### src/rtl/icache_pkg.sv
// -----------------------------------------------------------------------------
// icache_pkg
// Shared definitions for the direct-mapped instruction cache controller:
// FSM state encoding, field widths, the NOP instruction returned whenever no
// valid instruction is available, and a helper that extracts one 32-bit word
// from a 128-bit cache block.
// -----------------------------------------------------------------------------
package icache_pkg;

  localparam int WORD_W       = 32;
  localparam int BLOCK_W      = 128;
  localparam int WORD_OFF_W   = 2;   // word offset within a block, PC[3:2]
  localparam int LINE_INDEX_W = 3;   // default line index width, PC[6:4]
  localparam int LINE_TAG_W   = 3;   // default tag width, PC[9:7]

  localparam logic [WORD_W-1:0] NOP_INSTR = 32'h0000_0013;  // addi x0, x0, 0

  typedef enum logic [1:0] {
    IDLE    = 2'd0,
    MEM_REQ = 2'd1,
    UPDATE  = 2'd2
  } state_t;

  // Word w of a block lives in bits [32w+31:32w].
  function automatic logic [WORD_W-1:0] select_word(
    input logic [BLOCK_W-1:0]    block,
    input logic [WORD_OFF_W-1:0] offset
  );
    return block[{offset, 5'd0} +: WORD_W];
  endfunction

endpackage

### src/rtl/icache_if.sv
// -----------------------------------------------------------------------------
// icache_if
// Bundles the fetch-side (pipeline) and refill-side (instruction memory)
// signals of the instruction cache.
//   pc, pc_valid, flush        : fetch request and invalidate from the pipeline
//   instruction, busywait      : fetched word and stall back to the pipeline
//   mem_read, mem_address      : block read request to instruction memory
//   mem_readdata, mem_busywait : block data and busy flag from memory
// Modports:
//   slave  - the cache controller
//   master - the environment (pipeline + instruction memory)
// -----------------------------------------------------------------------------
interface icache_if #(
  parameter int MEM_ADDR_W = 6
);

  logic [31:0]           pc;
  logic                  pc_valid;
  logic                  flush;
  logic [31:0]           instruction;
  logic                  busywait;
  logic                  mem_read;
  logic [MEM_ADDR_W-1:0] mem_address;
  logic [127:0]          mem_readdata;
  logic                  mem_busywait;

  modport slave (
    input  pc, pc_valid, flush, mem_readdata, mem_busywait,
    output instruction, busywait, mem_read, mem_address
  );

  modport master (
    output pc, pc_valid, flush, mem_readdata, mem_busywait,
    input  instruction, busywait, mem_read, mem_address
  );

endinterface

### src/rtl/icache_line_array.sv
// -----------------------------------------------------------------------------
// icache_line_array
// Line storage for the direct-mapped instruction cache: 2**INDEX_W entries of
// {valid, tag, 128-bit data}, built from flops.
// Ports:
//   clk, rst_n     : clock, asynchronous active-low reset (clears valid bits)
//   flush          : clears every valid bit at the edge; wins over a write
//   wr_en          : write enable for the single synchronous write port
//   wr_index       : line being written
//   wr_tag/wr_data : tag and block stored into the line
//   wr_valid       : valid bit stored into the line
//   rd_index       : combinational read address
//   rd_valid/rd_tag/rd_data : contents of line rd_index
// -----------------------------------------------------------------------------
module icache_line_array
  import icache_pkg::*;
#(
  parameter int INDEX_W = LINE_INDEX_W,
  parameter int TAG_W   = LINE_TAG_W
) (
  input  logic               clk,
  input  logic               rst_n,
  input  logic               flush,
  input  logic               wr_en,
  input  logic [INDEX_W-1:0] wr_index,
  input  logic [TAG_W-1:0]   wr_tag,
  input  logic               wr_valid,
  input  logic [BLOCK_W-1:0] wr_data,
  input  logic [INDEX_W-1:0] rd_index,
  output logic               rd_valid,
  output logic [TAG_W-1:0]   rd_tag,
  output logic [BLOCK_W-1:0] rd_data
);

  localparam int LINES = 1 << INDEX_W;

  logic [LINES-1:0]   valid_q;
  logic [TAG_W-1:0]   tag_q  [LINES];
  logic [BLOCK_W-1:0] data_q [LINES];

  // A flush on the same edge as a refill write leaves that line invalid.
  // NOTE: sequential state is assigned with <= only, so every flop samples
  // the pre-edge values regardless of statement order.
  always_ff @(posedge clk or negedge rst_n) begin
    if (!rst_n) begin
      valid_q <= '0;
    end else if (flush) begin
      valid_q <= '0;
    end else if (wr_en) begin
      valid_q[wr_index] <= wr_valid;
    end
  end

  // NOTE: tag and data are only ever consumed when qualified by valid, so they
  // carry no reset; this keeps the wide storage off the reset tree.
  always_ff @(posedge clk) begin
    if (wr_en) begin
      tag_q[wr_index]  <= wr_tag;
      data_q[wr_index] <= wr_data;
    end
  end

  assign rd_valid = valid_q[rd_index];
  assign rd_tag   = tag_q[rd_index];
  assign rd_data  = data_q[rd_index];

endmodule

### src/rtl/icache_controller.sv
// -----------------------------------------------------------------------------
// icache_controller
// Direct-mapped instruction cache between the IF stage and a block-based
// instruction memory. Hits return the instruction in the same cycle; a miss
// stalls IF, refills the whole 128-bit block, then replays the lookup.
// Ports:
//   clk   : system clock, all state updates on the rising edge
//   rst_n : asynchronous active-low reset (clears all valid bits, aborts refill)
//   bus   : icache_if.slave - fetch request/response and memory handshake
// PC decode: offset PC[3:2], index PC[4 +: INDEX_W], tag above the index,
// block address PC[4 +: MEM_ADDR_W]; PC[1:0] and the upper bits are ignored.
// -----------------------------------------------------------------------------
module icache_controller
  import icache_pkg::*;
#(
  parameter int MEM_ADDR_W = 6,
  parameter int INDEX_W    = LINE_INDEX_W
) (
  input  logic    clk,
  input  logic    rst_n,
  icache_if.slave bus
);

  localparam int TAG_W   = MEM_ADDR_W - INDEX_W;
  localparam int BLK_LSB = WORD_OFF_W + 2;  // first PC bit above the byte offset

  state_t                state_q, state_d;
  logic [MEM_ADDR_W-1:0] mem_address_q;
  logic                  issue_done_q;     // past the first MEM_REQ cycle
  logic                  flush_pending_q;  // refill in flight must be discarded
  logic [BLOCK_W-1:0]    line_q;           // block captured from memory

  logic [WORD_OFF_W-1:0] pc_offset;
  logic [INDEX_W-1:0]    pc_index;
  logic [TAG_W-1:0]      pc_tag;
  logic [MEM_ADDR_W-1:0] pc_block;
  logic                  unused_pc_bits;

  logic                  rd_valid;
  logic [TAG_W-1:0]      rd_tag;
  logic [BLOCK_W-1:0]    rd_data;
  logic                  hit;
  logic                  miss;
  logic                  capture;

  assign pc_offset      = bus.pc[WORD_OFF_W+1:2];
  assign pc_index       = bus.pc[BLK_LSB +: INDEX_W];
  assign pc_tag         = bus.pc[BLK_LSB+INDEX_W +: TAG_W];
  assign pc_block       = bus.pc[BLK_LSB +: MEM_ADDR_W];
  assign unused_pc_bits = ^{bus.pc[31:BLK_LSB+MEM_ADDR_W], bus.pc[1:0]};

  icache_line_array #(
    .INDEX_W (INDEX_W),
    .TAG_W   (TAG_W)
  ) u_lines (
    .clk      (clk),
    .rst_n    (rst_n),
    .flush    (bus.flush),
    .wr_en    (state_q == UPDATE),
    .wr_index (mem_address_q[INDEX_W-1:0]),
    .wr_tag   (mem_address_q[MEM_ADDR_W-1:INDEX_W]),
    .wr_valid (!flush_pending_q),
    .wr_data  (line_q),
    .rd_index (pc_index),
    .rd_valid (rd_valid),
    .rd_tag   (rd_tag),
    .rd_data  (rd_data)
  );

  assign hit  = bus.pc_valid && rd_valid && (rd_tag == pc_tag);
  assign miss = bus.pc_valid && !hit;

  // Memory busy is ignored in the issue cycle so a memory whose busy flag
  // lags the read request cannot be mistaken for an immediate response.
  assign capture = (state_q == MEM_REQ) && issue_done_q && !bus.mem_busywait;

  // ---------------------------------------------------------------- state reg
  always_ff @(posedge clk or negedge rst_n) begin
    if (!rst_n) begin
      state_q <= IDLE;
    end else begin
      state_q <= state_d;
    end
  end

  // ---------------------------------------------------------------- next state
  always_comb begin
    state_d = state_q;
    unique case (state_q)
      IDLE:    if (miss)    state_d = MEM_REQ;
      MEM_REQ: if (capture) state_d = UPDATE;
      UPDATE:               state_d = IDLE;
      default:              state_d = IDLE;
    endcase
  end

  // ---------------------------------------------------------------- outputs
  // NOTE: every output gets a default before the case so no path through the
  // block leaves a signal unassigned, which would infer a latch.
  always_comb begin
    bus.instruction = NOP_INSTR;
    bus.busywait    = 1'b0;
    bus.mem_read    = 1'b0;
    unique case (state_q)
      IDLE: begin
        if (hit) begin
          bus.instruction = select_word(rd_data, pc_offset);
        end else if (miss) begin
          bus.busywait = 1'b1;
        end
      end
      MEM_REQ: begin
        bus.busywait = 1'b1;
        bus.mem_read = 1'b1;
      end
      UPDATE: begin
        bus.busywait = 1'b1;
      end
      default: ;
    endcase
    // The pipeline sees an idle, non-stalling cache while reset is held,
    // even though a fetch request may still be presented.
    if (!rst_n) begin
      bus.instruction = NOP_INSTR;
      bus.busywait    = 1'b0;
    end
  end

  assign bus.mem_address = mem_address_q;

  // ---------------------------------------------------------------- datapath
  always_ff @(posedge clk or negedge rst_n) begin
    if (!rst_n) begin
      mem_address_q   <= '0;
      issue_done_q    <= 1'b0;
      flush_pending_q <= 1'b0;
    end else begin
      issue_done_q <= (state_q == MEM_REQ);
      if (state_q == IDLE && miss) begin
        mem_address_q <= pc_block;
      end
      // A flush at the miss-detect edge predates the refill, so only flushes
      // seen while the request is outstanding poison the incoming block.
      unique case (state_q)
        IDLE:    flush_pending_q <= 1'b0;
        MEM_REQ: flush_pending_q <= flush_pending_q | bus.flush;
        default: flush_pending_q <= flush_pending_q;
      endcase
    end
  end

  always_ff @(posedge clk) begin
    if (capture) begin
      line_q <= bus.mem_readdata;
    end
  end

endmodule
### src/flat_wrapper.sv
// flat-port wrapper written by rule: the top's interface ports become plain ports
module icache_controller_flat import icache_pkg::*;
#(
  parameter int MEM_ADDR_W = 6,
  parameter int INDEX_W    = LINE_INDEX_W
)
  (clk, rst_n, bus_pc, bus_pc_valid, bus_flush, bus_mem_readdata, bus_mem_busywait, bus_instruction, bus_busywait, bus_mem_read, bus_mem_address);
  icache_if #(.MEM_ADDR_W(MEM_ADDR_W)) bus_i ();
  input  logic clk;
  input  logic rst_n;
  input wire logic [$bits(bus_i.pc)-1:0] bus_pc;
  input wire logic [$bits(bus_i.pc_valid)-1:0] bus_pc_valid;
  input wire logic [$bits(bus_i.flush)-1:0] bus_flush;
  input wire logic [$bits(bus_i.mem_readdata)-1:0] bus_mem_readdata;
  input wire logic [$bits(bus_i.mem_busywait)-1:0] bus_mem_busywait;
  output wire logic [$bits(bus_i.instruction)-1:0] bus_instruction;
  output wire logic [$bits(bus_i.busywait)-1:0] bus_busywait;
  output wire logic [$bits(bus_i.mem_read)-1:0] bus_mem_read;
  output wire logic [$bits(bus_i.mem_address)-1:0] bus_mem_address;
  assign bus_i.pc = bus_pc;
  assign bus_i.pc_valid = bus_pc_valid;
  assign bus_i.flush = bus_flush;
  assign bus_i.mem_readdata = bus_mem_readdata;
  assign bus_i.mem_busywait = bus_mem_busywait;
  assign bus_instruction = bus_i.instruction;
  assign bus_busywait = bus_i.busywait;
  assign bus_mem_read = bus_i.mem_read;
  assign bus_mem_address = bus_i.mem_address;
  icache_controller #(.MEM_ADDR_W(MEM_ADDR_W), .INDEX_W(INDEX_W)) u_core (.clk(clk), .rst_n(rst_n), .bus(bus_i));
endmodule
### config.mk
export PLATFORM = asap7
export DESIGN_NAME = icache_controller_flat
export DESIGN_NICKNAME = d
export VERILOG_FILES = /design/src/rtl/icache_pkg.sv /design/src/rtl/icache_if.sv /design/src/rtl/icache_line_array.sv /design/src/rtl/icache_controller.sv /design/src/flat_wrapper.sv
export SDC_FILE = /design/constraint.sdc
export NUM_CORES = 1
export LEC_CHECK = 0
export BUFFER_PORTS_ARGS = -buffer_cell BUFx2_ASAP7_75t_R
export CAP_MARGIN = 10
export CORE_MARGIN = 1
export CORE_UTILIZATION = 33
export CORNER = BC
export CTS_CLUSTER_SIZE = 30
export DETAILED_ROUTE_END_ITERATION = 16
export GPL_TIMING_DRIVEN = 1
export HOLD_SLACK_MARGIN = 8.0
export PLACE_DENSITY = 0.53
export RECOVER_POWER = 100
export SKIP_LAST_GASP = 1
export SLEW_MARGIN = 40
export SYNTH_ARGS = -nofsm -noshare
export SYNTH_HDL_FRONTEND = slang
export SYNTH_SLANG_ARGS = --single-unit
### constraint.sdc
# times in ps, capacitances in fF
create_clock -name clk -period 390 [get_ports clk]
set_input_delay 78 -clock clk [delete_from_list [all_inputs] [get_ports clk]]
set_output_delay 78 -clock clk [all_outputs]
set_load 5 [all_outputs]
After elaboration in Yosys (flattened, before gate mapping)
Memories as Yosys holds them, arrays and structs flattened.
Cells that the tools add are included.

operators by class
  order comparisons = 3
  bitwise operators = 1
  shifts and indexed selects = 1
  equal/unequal tests = 5
  reductions and logical operators = 15
  multiplexer cells = 21

operators with widths
  operator            number
  $shiftx 128x8->32   1
  $mux 32             3
  $mux 8              2
  $bwmux 8            1
  $lt 3x4->1 const B  2
  $mux 1              8
  $logic_and 1x1->1   7
  $mux 2              2
  $ne 2x1->1 const B  2
  $pmux 1 s2          2
  $pmux 2 s2          1
  $reduce_bool 2->1   2
  $bmux 1 s3          1
  $demux 1 s3         1
  $eq 3x3->1          1
  $ge 3x1->1 const B  1
  $logic_not 1->1     3
  $eq 2x1->1 const B  1
  $eq 2x2->1 const B  1
  $logic_not 2->1     1
  $reduce_and 2->1    1
  $reduce_or 2->1     1
  $or 1x1->1          1

storage, ports and cells
  register bits = 146
  bits of input ports = 165
  memory bits (writable) = 1048
  word-level logic and storage cells = 54
  memories kept = 2
  output and inout port bits = 40

memories
  memory                 depth  bits a word  rd ports  clocked after memory_dff  write ports  line                     text
  u_core.u_lines.data_q  8      128          1         0                         1            icache_line_array.sv:39  logic [BLOCK_W-1:0] data_q [LINES];
  u_core.u_lines.tag_q   8      3            1         0                         1            icache_line_array.sv:38  logic [TAG_W-1:0] tag_q [LINES];

Depth between registers and ports, before layout
Gate-level depths: netlist of run 1.

  depth in word-level cells = 10
  gate-level depth with buffers = 10

By module
Synthesis of run 1 repeated with hierarchy kept, for this count alone.

unflattened totals
  cells, all modules = 6133
  area, all modules = 781.794 µm²

by module, submodules not included
  module             area an instance (µm²)  times used  sequential area each (µm²)  cells each
  icache_line_array  684.356                 1           308.629                     5319
  icache_controller  97.438                  1           41.116                      814

Worst setup path after synthesis of run 1
Ideal clock, no wire load.

  kind = input to output
  from = in bus_pc[5]
  to = out bus_instruction[24]
  stages = 10
  arrival time = 276.3 ps
  path buffers = 3
  path slack = 35.7 ps
  cell sequence = BUFx6f BUFx12f NOR2x1 AO21x1 AO32x1 OR3x1 AOI22x1 AND4x2 BUFx6f AND3x2

on the way
  longest elaborated chain between the ends = 7
  elaborated cells between the ends (all ways) = 11
  those cells by class = eq/ne: 1; shift: 1; mux: 5; reduce/logical: 2; memory: 2

ends and longest elaborated chain
  what                                                   line                      text
  start: declaration                                     flat_wrapper.sv:11        input wire logic [$bits(bus_i.pc)-1:0] bus_pc;
  branches (longest 4 deep; another with $mem_v2 8x128)  -
  $mux 32 *                                              icache_controller.sv:106  if (hit) begin
  $mux 32 *                                              icache_controller.sv:104  unique case (state_q)
  $mux 32 *                                              icache_controller.sv:123  if (!rst_n) begin
  end: declaration                                       flat_wrapper.sv:16        output wire logic [$bits(bus_i.instruction)-1:0] bus_instruction;

Every way passes the cells marked *. The select of a mux whose other input is x is not followed.

Final worst setup path of run 1
  from = in bus_pc[4]
  to = out bus_instruction[12]

Same word-level chain as after synthesis.

==> results of run 1 <==
## per-stage QoR
step	hold WS [ps]	instance area (um^2)	util [%]	power, mW
floorplan	35.18	811.9	-	14.83
global placement	35.88	820.6	33.54	15.45
detailed placement	36.18	820.6	33.54	15.50
CTS	8.181	880.5	35.99	19.93
global route	17.21	882.5	36.07	20.43
finish	23.37	882.5	36.07	19.86
## flip-flops by register name (all words and copies together) (netlist names)
register and count:
u_core.u_lines.tag_q 24, u_core.flush_pending_q 1, u_core.line_q 128, u_core.bus.mem_address 6, u_core.u_lines.data_q 1024, u_core.state_q 2, u_core.u_lines.valid_q 8, u_core.issue_done_q 1
## power by group
part,total (mW),internal [mW],switching [mW]
registers,10.3,8.29,2.04
clock network,4.47,2.68,1.79
logic,5.07,2.73,2.33
total,19.9,13.7,6.16
## kinds of logic (layout without fill, tap and decap cells)
logic type,after synthesis,count (layout),share of synthesized area (%)
compound gates,1733,1733,23.69
simple gates,2240,2240,24.24
buf+inv,1199,1364,8.951
other cells,1,18,0.005392
flops,1194,1194,43.12
## worst max-delay path by stage
stage                                           from                  end  slack, ps  cells after the start
final                                      bus_pc[4]  bus_instruction[12]        -29                      9
after CTS                 u_core.u_lines.tag_q[2][1]  bus_instruction[13]        -30                     10
after detailed placement                   bus_pc[4]   bus_instruction[4]        -18                     11
after global placement                     bus_pc[4]   bus_instruction[4]        -18                     11
after global routing                       bus_pc[4]   bus_instruction[9]        -34                      9
after floorplan                            bus_pc[5]  bus_instruction[24]         36                     10
## synth_stat cells
| cell | n |
|---|---|
| DFFASRHQNx1 | 18 |
| OR2x2 | 4 |
| AND3x2 | 27 |
| AO32x1 | 9 |
| AND2x2 | 269 |
| INVx2 | 2 |
| OR3x1 | 333 |
| OR4x1 | 3 |
| BUFx2 | 649 |
| NOR3x1 | 1 |
| BUFx3 | 5 |
| OA211x2 | 524 |
| AO21x1 | 140 |
| AND2x4 | 1 |
| OAI21x1 | 5 |
| AND3x1 | 509 |
| AOI221x1 | 1 |
| DFFHQNx1 | 1176 |
| INVx4 | 1 |
| AOI21x1 | 635 |
| AOI22x1 | 1 |
| NAND2x1 | 953 |
| BUFx6f | 5 |
| AO33x2 | 2 |
| NOR2x1 | 134 |
| OA21x2 | 416 |
| INVx1 | 535 |
| AND4x1 | 5 |
| BUFx12f | 2 |
| AND4x2 | 1 |
| TIEHIx1 | 1 |
## timing repair
item / CTS / global route
gates resized for setup: 120 / 41
endpoints found under the setup margin: 32 / 32
endpoints found under the hold margin: 140 / 0
setup buffers: 6 / 6
gates cloned: 3 / 11
hold buffers: 228 / 0
pin swaps: 16 / 11
## area by class of cell
class                           count  area [um^2]
Sequential cell                  1194        349.7
Clock buffer                      102        34.92
Multi-Input combinational cell   3973        391.8
Inverter                          538        23.65
Tie cell                           18       0.7873
Clock inverter                     16        2.595
Timing Repair Buffer              708        65.64
Tap cell                          458        13.36
Fill cell                       11537         1564
## worst register-to-register path: stages (launching register included)
cell and delay (ps):
DFFASRHQNx1 61, INVx1 36, AND2x2 42, AND4x1 88, BUFx2 78, BUFx2 45
OA21x2 21
## metal layers
layer | global-route usage, % | part of all wire (%) | vias to the layer above
M1 | - | - | 21368
M2 | 23.90 | 43 | 32369
M3 | 20.02 | 48 | 2534
M4 | 2.132 | 7.4 | 237
M5 | 1.155 | 1.5 | 2
M6 | 0 | 0 | 0
M7 | 0 | 0 | -
==> metrics, run 1 <==
Critical R2R Launch u_core.state_q[1]; final setup vio count 32; Avg Vias per Cell 8.065; root buffer selected by CTS BUFx16f; WL M4 1645 um; Fmax 2385 MHz; Cell Pwr Density 22,510 mW/mm^2; Pre-Repair DR Iteration Count 4; Startpoint Class input port; Slew headroom 27.85%; I/O Pins 205; Die Ht 51.58 um; Final Skew 11.12 ps; final cell count without fillers 7,007; Setup CP Type input port to primary output; gr usage total 9.733%; Initial Utilization 33.15%; crit path cell chain BUFx8, BUFx12f, BUFx6f, OA211x2, OR3x1, AND3x1, OR3x1, AND3x4, BUFx6f; post-route ant nets 0; Tmin final 419.2 ps; most frequent cells in the layout 1,176 x DFFHQNx1, 949 x NAND2x1, 635 x AOI21x1; WL M2 9534 um; failing checks setup timing; H-Tree Depth 3; Bufs and invs on worst path 4; worst-margin pin slew 230.9 ps; Slowest Stage Delay on Critical Path 34 ps; number of global-route vias before repair 48.94k; CTS Buffer Depth 3; fraction of layout cells with a size suffix above 1 31.94%; hold crit path type input port to flip-flop; Final Worst Setup Slack -29.24 ps; Die Area 0.002660 mm^2; Synth Area per Inst 0.1274 um^2; status finished with violations; # nets final 6,666; flops & latches, synth 1,194; Die Wd 51.58 um; FF-to-FF path depth 6; first-pass GRT wire length 31,480 um; Max-Cap Viols 0; DRT Wirelength 22,360 um; setup slack, reg-to-reg 6 ps; unrepaired setup endpoints after global routing true; Rows 183; slowest stage cell, crit path BUFx6f; cell taking the most area after synthesis DFFHQNx1; antenna fix cells 0; vias 56.51k; Hold Path Sink u_core.line_q[127]; Area contributors post-synth DFFHQNx1 42%, NAND2x1 10%, AOI21x1 9.1%; 1st-iter DRT viols 1,146; endpoint class of the critical path primary output; total grt overflow 0; Peak VDD IR 6.029 mV; Place WS -18.15 ps; synthesized area 811.2 um^2; WP data required 312 ps; max-slew violations 0; average wire per standard cell 3.191 um; Hold Vio Cnt, Final 0; Pleak 596.8 nW; commonest non-fill, non-tap cell in the layout DFFHQNx1; Layout area overhead 8.789%; DRC 0; hpwl dp 14,610 um; sequential cell area fraction in the yosys report 43.12%; Crit Path Max Fanout 31; hold depth 3; M3 wire length 10,840 um; clk sinks 1,194; RR Endpoint u_core.u_lines.data_q[2][106]; placed cells 6,629; GPL Wtd Cong 0.5605; worst skew pair latency 83 ps; min-delay src bus_mem_readdata[127]; Core Footprint 0.002447 mm^2; PortBufs 180; TNS Setup -634.5 ps; post-synth top area share 42.27%; Synth cell types 31; largest net degree at the start of global routing 95; Synth Warn # 1; CP arrival 341 ps; Tcrit/Tclk final 107.5%; total CTS buffers 68; TritonCTS clock tree done; Post-Syn Instances 6,367; cell family with most CP delay simple AND/OR/NAND/NOR gates; Worst-path clk slew 14 ps
Note: power is estimated with default switching activity, not from simulation.
==> run 2, diff against run 1 <==
--- a/config.mk
+++ b/config.mk
@@ -14,7 +14,7 @@
 export DETAILED_ROUTE_END_ITERATION = 16
 export GPL_TIMING_DRIVEN = 1
 export HOLD_SLACK_MARGIN = 8.0
-export PLACE_DENSITY = 0.53
+export PLACE_DENSITY_LB_ADDON = 0.05
 export RECOVER_POWER = 100
 export SKIP_LAST_GASP = 1
 export SLEW_MARGIN = 40
==> run 2 against run 1 <==
Net effect:
- the flow finishes with violations (capacitance limit, setup timing)
- wire length is 9.0% higher
- fmax increased by 1.5%
- largest power group unchanged
- global-route usage grew 0.90 points
- total power increased by 2.2%
- register-to-register slack better by 40 ps
==> metrics, run 2 (synthesized netlist as in run 1, its figures left out) <==
status finished with violations (unchanged); failing checks capacitance limit, setup timing (was setup timing); Crit Path Max Fanout 27 (was 31); largest register by flop count u_core.u_lines.data_q (unchanged); Pre-Repair DR Iteration Count 4 (unchanged); GPL Wtd Cong 0.5649 (was 0.5605); Gate power share 25.6% (was 25.5%); # nets final 6,762 (was 6,666); clk sinks 1,194 (unchanged); worst skew pair latency 80 ps (was 83 ps); TNS Setup -289.2 ps (was -634.5 ps); Critical R2R Launch u_core.state_q[1] (unchanged); hold depth 3 (unchanged); TritonCTS clock tree done (unchanged); total CTS buffers 70 (was 68); Layout area overhead 11.06% (was 8.789%); Core Footprint 0.002447 mm^2 (unchanged); antenna fix cells 0 (unchanged); Fmax 2421 MHz (was 2385 MHz); Final Skew 9.110 ps (was 11.12 ps); 1st-iter DRT viols 1,049 (was 1,146); Die Ht 51.58 um (unchanged); final setup vio count 32 (unchanged); average wire per standard cell 3.431 um (was 3.191 um); Tcrit/Tclk final 105.9% (was 107.5%); fill cell count 11.95k (was 11.54k); WL M4 1421 um (was 1645 um); Avg Vias per Cell 7.976 (was 8.065); P_sw 6.241 mW (was 6.162 mW); Die Wd 51.58 um (unchanged); worst-margin pin slew 313.1 ps (was 230.9 ps); Hold Vio Cnt, Final 0 (unchanged); most frequent cells in the layout 1,176 x DFFHQNx1, 949 x NAND2x1, 635 x AOI21x1 (unchanged); CP Capture Point bus_instruction[0] (was bus_instruction[12]); Switching Share 30.74% (was 31.02%); top flop regs u_core.u_lines.data_q x1024, u_core.line_q x128, u_core.u_lines.tag_q x24 (unchanged); WL M2 11,210 um (was 9534 um); max-slew violations 0 (unchanged); vias 56.69k (was 56.51k); Initial Utilization 33.15% (unchanged); Worst Setup SP bus_pc[4] (unchanged); hpwl dp 16,040 um (was 14,610 um); Setup CP Type input port to primary output (unchanged); DRT Wirelength 24,380 um (was 22,360 um); clock group share of total power 23.5% (was 22.5%); fraction of layout cells with a size suffix above 1 33.19% (was 31.94%); Slew headroom 2.151% (was 27.85%); Seq pwr share 50.9% (was 52.0%); commonest non-fill, non-tap cell in the layout DFFHQNx1 (unchanged); number of global-route vias before repair 49.47k (was 48.94k); I/O Pins 205 (unchanged); H-Tree Depth 3 (unchanged); Pleak 620.1 nW (was 596.8 nW); Tmin final 413.1 ps (was 419.2 ps); first-pass GRT wire length 33,770 um (was 31,480 um); Int Power 14.06 mW (was 13.70 mW); hold crit path type input port to flip-flop (unchanged); M3 wire length 11,430 um (was 10,840 um); largest net degree at the start of global routing 76 (was 95); placed cells 6,686 (was 6,629); PortBufs 180 (unchanged); Startpoint Class input port (unchanged); Max-Cap Viols 1 (was 0); CTS Buffer Depth 3 (unchanged); DRC 0 (unchanged); Die Area 0.002660 mm^2 (unchanged); setup slack, reg-to-reg 47 ps (was 6 ps); WP data required 312 ps (about the same); total grt overflow 0 (unchanged); CP arrival 335 ps (was 341 ps); Worst-path clk slew 15 ps (was 14 ps); unrepaired setup endpoints after global routing true (unchanged); FF-to-FF path depth 7 (was 6); Final Worst Setup Slack -23.13 ps (was -29.24 ps); Rows 183 (unchanged); gr usage total 10.63% (was 9.733%); Cell Pwr Density 22,530 mW/mm^2 (was 22,510 mW/mm^2); post-route ant nets 0 (unchanged); max reg flops 1,024 (unchanged); RR Endpoint u_core.u_lines.data_q[6][52] (was u_core.u_lines.data_q[2][106]); root buffer selected by CTS BUFx16f (unchanged); Peak VDD IR 8.074 mV (was 6.029 mV); final cell count without fillers 7,107 (was 7,007); endpoint class of the critical path primary output (unchanged)
==> run 2: worst min path at each step <==
| stage | start | end | slack, ps |
|---|---|---|---|
| finish | bus_mem_readdata[125] | u_core.line_q[125] | 27 |
| global route | bus_mem_readdata[126] | u_core.line_q[126] | 20 |
| CTS | rst_n | u_core.flush_pending_q | 8 |
| detailed placement | u_core.u_lines.data_q[0][22] | u_core.u_lines.data_q[0][22] | 36 |
| global placement | u_core.u_lines.data_q[0][123] | u_core.u_lines.data_q[0][123] | 36 |
| floorplan | u_core.u_lines.data_q[0][0] | u_core.u_lines.data_q[0][0] | 35 |
==> run 2: critical path, stage by stage <==
cell and delay (ps):
BUFx12f 10, BUFx12f 21, BUFx10 22, OA211x2 34, OR3x1 21, AND3x1 16, OR3x1 33, NAND2x1 21
NAND2x1 14, BUFx2 23
==> run 2: layout make-up <==
cell class	instances	area, um^2	area share, %
Multi-Input combinational cell	3973	392.7	43.59
Sequential cell	1194	349.7	38.82
Timing Repair Buffer	802	80.34	8.917
Clock buffer	116	39.02	4.331
Inverter	538	23.72	2.633
Tap cell	458	13.36	1.482
Clock inverter	8	1.283	0.1424
Tie cell	18	0.7873	0.08739
==> run 2: timing repair <==
item | in CTS | in global routing
gates resized for setup | 104 | 125
hold buffers | 253 | 0
setup buffers | 10 | 22
pin swaps | 19 | 28
cloned | 1 | 10
hold endpoints to repair | 146 | 0
setup endpoints to repair | 32 | 32
==> run 2: metal layers <==
| metal | global-route usage [%] | vias up | part of all wire [%] |
|---|---|---|---|
| M7 | 0 | - | 0 |
| M6 | 0 | 0 | 0 |
| M5 | 1.099 | 0 | 1.3 |
| M4 | 2.212 | 221 | 5.8 |
| M3 | 21.05 | 2003 | 47 |
| M2 | 27.36 | 32896 | 46 |
| M1 | - | 21565 | - |
==> run 2: metrics by stage <==
| stage | power, mW | hold WS [ps] | setup WS (ps) | instance area, um^2 | utilization, % |
|---|---|---|---|---|---|
| 2_1_floorplan | 14.83 | 35.18 | 35.71 | 811.9 | - |
| 3_3_place_gp | 15.56 | 35.90 | -25.51 | 826.4 | 33.78 |
| 3_5_place_dp | 15.60 | 36.19 | -24.13 | 827.4 | 33.82 |
| 4_1_cts | 20.37 | 8.377 | -28.95 | 891.7 | 36.45 |
| 5_1_grt | 20.92 | 20.40 | -31.07 | 900.9 | 36.82 |
| 6_report | 20.30 | 26.97 | -23.13 | 900.9 | 36.82 |
==> run 2: power by group through the flow <==
| stage | Clock [mW] | Combinational, mW | Sequential, mW |
|---|---|---|---|
| global route | 4.97 | 5.46 | 10.5 |
| global placement | 0 | 5.01 | 10.6 |
| floorplan | 0 | 5.30 | 9.53 |
| CTS | 4.84 | 5.15 | 10.4 |
| detailed placement | 0 | 5.05 | 10.5 |
| finish | 4.77 | 5.19 | 10.3 |
